### src/rtl/mips_cpu_alu.sv
// Single-cycle MIPS ALU with a registered result and a zero flag derived from it.
// Variable shifts (SLLV/SRLV/SRAV) are built only when MIPS_CPU_ALU_VARSHIFT_EN is defined.
module mips_cpu_alu #(
  parameter int DATA_WIDTH = 32
) (
  input  logic                  clk,
  input  logic                  reset,
  input  logic [3:0]            control,
  input  logic [DATA_WIDTH-1:0] a,
  input  logic [DATA_WIDTH-1:0] b,
  input  logic [4:0]            sa,
  output logic [DATA_WIDTH-1:0] r,
  output logic                  zero
);

  typedef enum logic [3:0] {
    opAnd  = 4'b0000,
    opOr   = 4'b0001,
    opXor  = 4'b0010,
    opNor  = 4'b0011,
    opAdd  = 4'b0100,
    opSub  = 4'b0101,
    opSlt  = 4'b0110,
    opSltu = 4'b0111,
    opSll  = 4'b1000,
    opSrl  = 4'b1001,
    opSra  = 4'b1010,
    opSllv = 4'b1011,
    opSrlv = 4'b1100,
    opSrav = 4'b1101,
    opLui  = 4'b1110,
    opNone = 4'b1111
  } aluOp_t;

  aluOp_t                op;
  logic [DATA_WIDTH-1:0] result;
  logic [4:0]            varAmt;
  logic                  ltSigned;
  logic                  ltUnsigned;

  assign op         = aluOp_t'(control);
  assign varAmt     = a[4:0];
  assign ltSigned   = $signed(a) < $signed(b);
  assign ltUnsigned = a < b;

  // Add/sub wrap modulo 2^32; there is intentionally no overflow output.
  always_comb begin
    result = '0;
    unique case (op)
      opAnd:  result = a & b;
      opOr:   result = a | b;
      opXor:  result = a ^ b;
      opNor:  result = ~(a | b);
      opAdd:  result = a + b;
      opSub:  result = a - b;
      opSlt:  result = {{(DATA_WIDTH-1){1'b0}}, ltSigned};
      opSltu: result = {{(DATA_WIDTH-1){1'b0}}, ltUnsigned};
      opSll:  result = b << sa;
      opSrl:  result = b >> sa;
      opSra:  result = $unsigned($signed(b) >>> sa);
`ifdef MIPS_CPU_ALU_VARSHIFT_EN
      opSllv: result = b << varAmt;
      opSrlv: result = b >> varAmt;
      opSrav: result = $unsigned($signed(b) >>> varAmt);
`else
      opSllv: result = '0;
      opSrlv: result = '0;
      opSrav: result = '0;
`endif
      opLui:  result = {b[15:0], 16'h0000};
      opNone: result = '0;
      default: result = '0;
    endcase
  end

  always_ff @(posedge clk) begin
    if (!reset) r <= '0;
    else        r <= result;
  end

  assign zero = (r == '0);

endmodule

### config.mk
export PLATFORM = ihp-sg13g2
export DESIGN_NAME = mips_cpu_alu
export DESIGN_NICKNAME = d
export VERILOG_FILES = /design/src/rtl/mips_cpu_alu.sv
export SDC_FILE = /design/constraint.sdc
export NUM_CORES = 1
export LEC_CHECK = 0
export BUFFER_PORTS_ARGS = -buffer_cell sg13g2_buf_1
export CAP_MARGIN = 20
export CORE_AREA = 24 24 288 291
export CTS_BUF_LIST = sg13g2_buf_2 sg13g2_buf_4 sg13g2_buf_8
export DETAILED_ROUTE_END_ITERATION = 8
export DIE_AREA = 0 0 312 315
export PLACE_DENSITY_LB_ADDON = 0.1
export SYNTH_ARGS = -nofsm -noshare
export SYNTH_HDL_FRONTEND = slang
export SYNTH_SLANG_ARGS = --single-unit
### constraint.sdc
create_clock -name clk -period 3.3 [get_ports clk]
set_clock_uncertainty 0.2 [all_clocks]
set_input_delay 0.165 -clock clk [delete_from_list [all_inputs] [get_ports clk]]
set_output_delay 0.165 -clock clk [all_outputs]
set_load 0.01 [all_outputs]
# Word-level counts from Yosys, hierarchy flattened
# Index checks and enable logic that the tools add are counted.
[classes] n_shift=3 n_bitwise=4 order_cmp=2 eq_ne=15 n_mux=1 add_sub_neg=2 reduce_logical=3
[op_table] cell="$pmux 32 s13" count=1
[op_table] cell="$lt 32x32->1" count=2
[op_table] cell="$add 32x32->32" count=1
[op_table] cell="$and 32x32->32" count=1
[op_table] cell="$eq 4x4->1 const B" count=8
[op_table] cell="$logic_not 32->1" count=1
[op_table] cell="$not 32->32" count=1
[op_table] cell="$or 32x32->32" count=1
[op_table] cell="$shl 32x5->32" count=1
[op_table] cell="$shr 32x5->32" count=1
[op_table] cell="$sshr 32x5->32" count=1
[op_table] cell="$sub 32x32->32" count=1
[op_table] cell="$xor 32x32->32" count=1
[op_table] cell="$eq 4x3->1 const B" count=4
[op_table] cell="$eq 4x2->1 const B" count=2
[op_table] cell="$eq 4x1->1 const B" count=1
[op_table] cell="$logic_not 4->1" count=1
[op_table] cell="$reduce_or 4->1" count=1
[word_totals] in_bits=75 reg_bits=32 wordCells=31

# Logic depth before layout (Yosys ltp)
# Gate-level depths: netlist of the first run.
[depth] ltp_word=3 mapped_depth=17 depth_no_buf=13

# Least setup slack after synthesis of the first run
# Ideal clock, no wire load.
[synth_path] kind="input to register" startpoint="in a[0]" endpoint="reg r[30]" path_slack_ps=946 cell_stages=15 n_path_buf=2 arrival_time_ps=2030 setup_ps=124 cell_sequence="buf_16 nand2b_2 a221oi_1 or4_2 nand3_1 a221oi_1 buf_8 a21o_2 nor4_2 nor4_2 nor4_1 nor4_2 mux2_1 a221oi_1 nor2_2"
[synth_between] elab_chain_len=2 elab_cells_between_ends=3 cone_classes="add/sub (2); mux (1)"
[synth_lines] element="start, declared" line="9" text="input logic [DATA_WIDTH-1:0] a,"
[synth_lines] element="$add 32x32->32 or $sub 32x32->32 (tied branches)" line="54, 55"
[synth_lines] element="$pmux 32 s13 *" line="49" text="unique case (op)"
[synth_lines] element="end signal, assigned" line="78" text="else r <= result;"
[synth_lines] element="end, declared" line="12" text="output logic [DATA_WIDTH-1:0] r,"
# Every way passes the cells marked *; elsewhere a longest branch is shown, timed or not.
# A chain may end at the register's enable or synchronous reset.

# Worst setup path in the final report of the first run
[layout_path] startpoint="in b[0]" endpoint="reg r[17]"
[layout_between] elab_chain_len=2 elab_cells_between_ends=6 cone_classes="add/sub (2); shift (3); mux (1)"
[layout_lines] element="start, declared" line="10" text="input logic [DATA_WIDTH-1:0] b,"
[layout_lines] element="$add 32x32->32 (tied with other cells)" line="54" text="opAdd: result = a + b;"
[layout_lines] element="$pmux 32 s13 *" line="49"
# Marks and branches as above.

==> qor.yml, run 1 <==
outcome: "finished, final reports clean"
cts_hold_buf: 0
io_pins: 108
core_um2: 68900
finalCritPeriodShare: 0.866
end_kind: "flop"
final_nets: 1797
fin_tns_setup_ps: 0
drv_fanout: 0
finalSetupViolations: 0
peakVddDrop_v: 0.00459
drt_pass1_iterations: 7
cts_made_buffers: 9
die_area_um2: 98300
syn_to_final_growth_pct: 3.87
first_global_vias: 12000
rows: 69
antenna_found_initial: 0
largestRegisters: "r (32)"
ys_seq_area_frac: 0.0909
max_slew_margin: 0.801
holdWs_ps: 113
clock_sinks: 32
fmax_ghz: 0.350
syn_inst: 1609
gp_congestion: 0.531
ys.flop_type: "dfrbpq_1"
power_density_nw_per_um2: 107
rsz0062_at_grt: "false"
largest_reg_flops: 32
synth.top_cells.by_count: "nor2_1 (238), o21ai_1 (176), buf_1 (153)"
final_period_minus_worst_setup_slack_ps: 2860
cts_root_buf: "buf_8"
n_antenna_cell: 0
drive_above_1_share: 0.0215
power.leakage_uw: 3.18
drtIter0Drc: 784
slew_violations: 0
start_util: 0.250
grt_pass1_wl_mm: 94.4
cts_tree: "done"
vias_per_cell: 6.87
synth.area.top_cells: "mux2_1 (11%), nor2_1 (10%), o21ai_1 (9.3%), dfrbpq_1 (9.1%), a21oi_1 (7.2%)"
cts.repair.resized: 0
final_hold_viol_count: 0
fin_util: 0.260
crit_arrival_ps: 2700
worstPathRequired_ps: 3150
vias: 11800
synth_top_area_frac: 0.110
yosysMostFrequentCell: "nor2_1"
fin_area_um2: 17900
ant_nets: 0
postCtsSetupRepairBufs: 0
grt_max_degree: 9
path_clk_slew_ps: 30
synth_area_leader_cell: "mux2_1"
gr-total-overflow: 0
hold_path_class: "input pin to flop"
route.detailed.drc: 0
critPathMaxFanout: 8
tightest_slew_ps: 499
portBuffers: 107
die_h_um: 315
cap_violations: 0
wl_mm: 66.2
die_width_um: 312
grt.total_usage: 0.0861
syn_area_um2: 17200
crit_path_start_kind: "input pin"
ys_warn_count: 1
nWellTaps: 0
wl_per_cell_um: 38.5
criticalPathCategory: "input pin to flop"
cts_htree_levels: 3
ys_types: 40
synth_seq_cells: 32
cts_buffer_depth: 2
avgSynthCellArea_um2: 10.7
top_register: "r"
dpl-instance-area_um2: 17700
dp_hpwl_mm: 57.9
## cells in the final DEF, fill, tap and decap left out, drive strengths merged, types with 25 or more instances in the layout
cell type	netlist	routed
buf	203	283
nor2	241	241
o21ai	176	176
nand2	143	143
a21oi	140	140
mux2	105	105
nand3	59	59
a221oi	56	56
inv	50	50
a22oi	50	50
nor3	43	43
nand2b	39	39
xnor2	37	37
nor2b	36	36
xor2	32	32
dfrbpq	32	32
tiehi	1	32
a21o	32	32
and2	28	28
or2	27	27
nand4	25	25
## power by group
group	total (µW)	internal, µW	switching, µW
clock	311	199	109
sequential	571	561	10.3
combinational	1030	379	652
## metal layers
metal	wire length (µm)	up-vias	global-route usage
Metal1	-	5800	-
Metal2	31000	5716	0.195
Metal3	32800	292	0.152
Metal4	2330	11	0.000871
Metal5	58	-	0
## path summary, 6_finish.rpt
path              startpoint    end  slack, ps  depth (start not counted)
setup / recovery        b[0]  r[17]        440                         15
hold / removal         reset   r[0]        110                          3
## final cells by class
| class | count | area, µm² |
|---|---|---|
| multi-input combinational | 1323 | 13600 |
| tie | 32 | 232 |
| fill | 5097 | 50900 |
| clock buffer | 9 | 212 |
| inverter | 50 | 272 |
| timing repair buffer | 274 | 2010 |
| sequential | 32 | 1570 |
## cells by family after synthesis
logic type	after synthesis	share of synthesized area
DFF	32	0.0909
muxes	111	0.124
other	1	0.000421
xor gates and xnor gates	69	0.0581
buffers and inverters	253	0.119
AOI/OAI and AO/OA	454	0.270
and+or+nand+nor	689	0.338
## metrics by stage
stage | total power (µW) | worst slack, ps | instances
2_1_floorplan | 1310 | 946 | 1640
3_3_place_gp | 1600 | 309 | 1711
3_5_place_dp | 1600 | 252 | 1711
4_1_cts | 1910 | 419 | 1720
5_1_grt | 2050 | 203 | 1720
6_report | 1910 | 442 | 1720
## critical path, cell delays in order
cell and delay [ps]:
buf_1 90, buf_1 230, nand4_1 110, nand4_1 230, nor3_1 220, o21ai_1 120
a221oi_1 380, a21o_1 220, nand4_1 230, nand4_1 110, nand3_1 170, o21ai_1 150
xnor2_1 90, a221oi_1 150, nor2_1 60
Note: power is estimated with default switching activity, not from simulation.
==> run 2: changes to the inputs <==
==> constraint.sdc (replaced) <==
create_clock -name clk -period 3 [get_ports clk]
set_clock_uncertainty 0.2 [all_clocks]
set_input_delay 0.15 -clock clk [delete_from_list [all_inputs] [get_ports clk]]
set_output_delay 0.15 -clock clk [all_outputs]
set_load 0.01 [all_outputs]
==> run 2 against run 1 <==
  * Via count down 1.5%
  * Power is 10% higher
  * Non-clock buffer count is 27 higher
  * Combinational power up 11%
  * Sequential cell count did not move
  * Clock power up 11%
  * Die area stayed put
  * Sequential share of layout area fell by 0.11 points
  * Cell area rose by 1.2%
  * Largest cell class unchanged
  * Sequential power rose by 10%
  * Critical path type unchanged
==> qor.yml, run 2 (synthesis results as in run 1) <==
power_density_nw_per_um2: 117  # was 107 nW/µm²
gp_congestion: 0.520  # was 0.531
drive_above_1_share: 0.0229  # was 0.0215
cts_hold_buf: 0  # unchanged
nWellTaps: 0  # unchanged
hold_path_class: "input pin to flop"  # unchanged
crit_arrival_ps: 2500  # was 2700 ps
route.detailed.drc: 0  # unchanged
wl_mm: 66.0  # was 66.2 mm
cts_buffer_depth: 2  # unchanged
power.leakage_uw: 3.18  # about the same
cts_tree: "done"  # unchanged
postCtsSetupRepairBufs: 0  # unchanged
worstHoldStart: "reset"  # unchanged
cts_made_buffers: 9  # unchanged
die_h_um: 315  # unchanged
slew_violations: 0  # unchanged
fin_tns_setup_ps: 0  # unchanged
fmax_ghz: 0.377
antenna_found_initial: 0  # unchanged
cap_violations: 0  # unchanged
criticalPathCategory: "input pin to flop"  # unchanged
holdWs_ps: 89.5  # was 113 ps
ant_nets: 0  # unchanged
final_hold_viol_count: 0  # unchanged
first_global_vias: 12000  # about the same
final_period_minus_worst_setup_slack_ps: 2650
cts_htree_levels: 3  # unchanged
finalSetupViolations: 0  # unchanged
tightest_slew_ps: 424  # was 499 ps
max_slew_margin: 0.831  # was 0.801
core_um2: 68900  # unchanged
drt_pass1_iterations: 5  # was 7
final_common_cell: "buf_1"  # unchanged
largestRegisters: "r (32)"  # unchanged
end_kind: "flop"  # unchanged
cts_root_buf: "buf_8"  # unchanged
syn_to_final_growth_pct: 5.16  # was 3.87%
n_antenna_cell: 0  # unchanged
largest_reg_flops: 32  # unchanged
critPathMaxFanout: 8  # unchanged
drv_fanout: 0  # unchanged
io_pins: 108  # unchanged
p_total_uw: 2110  # was 1910 µW
die_width_um: 312  # unchanged
outcome: "finished, final reports clean"  # unchanged
vias: 11600  # was 11800
die_area_um2: 98300  # unchanged
final_nets: 1824  # was 1797
dp_hpwl_mm: 57.9  # about the same
peakVddDrop_v: 0.00272  # was 0.00459 V
grt_max_degree: 9  # unchanged
clock_sinks: 32  # unchanged
cts.repair.resized: 0  # unchanged
crit_path_start_kind: "input pin"  # unchanged
layout_common_cells: "buf_1 (290), nor2_1 (238), o21ai_1 (176), nand2_1 (142), a21oi_1 (136)"  # was buf_1 (266), nor2_1 (238), o21ai_1 (176), nand2_1 (142), a21oi_1 (136)
gr-total-overflow: 0  # unchanged
finalCritPeriodShare: 0.885
drtIter0Drc: 804  # was 784
top_register: "r"  # unchanged
portBuffers: 107  # unchanged
wl_per_cell_um: 37.8  # was 38.5 µm
path_clk_slew_ps: 30  # about the same
grt_pass1_wl_mm: 94.2  # was 94.4 mm
worstPathRequired_ps: 2850  # was 3150 ps
vias_per_cell: 6.66  # was 6.87
whs_path_depth: 3  # unchanged
hold_end: "r[19]"  # was r[0]
rows: 69  # unchanged
start_util: 0.250  # unchanged
grt.total_usage: 0.0860  # was 0.0861
rsz0062_at_grt: "false"  # unchanged
run 2: cell types whose count changed in the layout (fill, tap and decap cells not counted), sizes merged:
cell,previous run,this run
buf,283,310
run 2: critical path, cell delays in order:
cell      delay [ps]
buf_1             90
buf_1            200
nand2_1          120
nand3_1          130
or3_1            230
a21o_1           170
a21oi_1          110
nor3_1           120
buf_1            100
nor2_1            70
nand4_1          180
nand4_1           90
nand4_1          280
mux2_1           210
a221oi_1         190
nor2_2            50
run 2: how the worst max path moves through the flow:
| stage | from | end | slack [ps] | cells after the start |
|---|---|---|---|---|
| 3_3_place_gp | b[2] | r[29] | 250 | 16 |
| 6_report | b[2] | r[30] | 350 | 16 |
| 5_1_grt | b[2] | r[17] | 180 | 15 |
| 2_1_floorplan | a[0] | r[30] | 660 | 15 |
| 4_1_cts | a[0] | r[30] | 390 | 15 |
| 3_5_place_dp | a[0] | r[30] | 200 | 15 |
run 2: power breakdown:
part | internal (µW) | switching (µW)
Clock | 220 | 122
Combinational | 424 | 717
Sequential | 617 | 11.9
Total | 1260 | 850
run 2: final cells by class:
| type | count | area (µm²) |
|---|---|---|
| sequential | 32 | 1570 |
| clock buffer | 9 | 212 |
| tie | 32 | 232 |
| fill | 5090 | 50700 |
| inverter | 50 | 272 |
| multi-input combinational | 1323 | 13600 |
| timing repair buffer | 301 | 2230 |
run 2: layer usage:
metal	global-route usage	up-vias	wire length, µm
Metal5	0	-	0
Metal4	0	0	2090
Metal3	0.151	274	32200
Metal2	0.198	5507	31700
Metal1	-	5860	-
run 2: metrics by stage:
step / std cells / util / setup WS [ps] / cell area [µm²]
5_1_grt: 1747 / 0.263 / 182 / 18100
3_5_place_dp: 1738 / 0.260 / 199 / 17900
2_1_floorplan: 1640 / - / 661 / 17500
6_report: 1747 / 0.263 / 345 / 18100
3_3_place_gp: 1738 / 0.260 / 246 / 17900
4_1_cts: 1747 / 0.263 / 386 / 18100
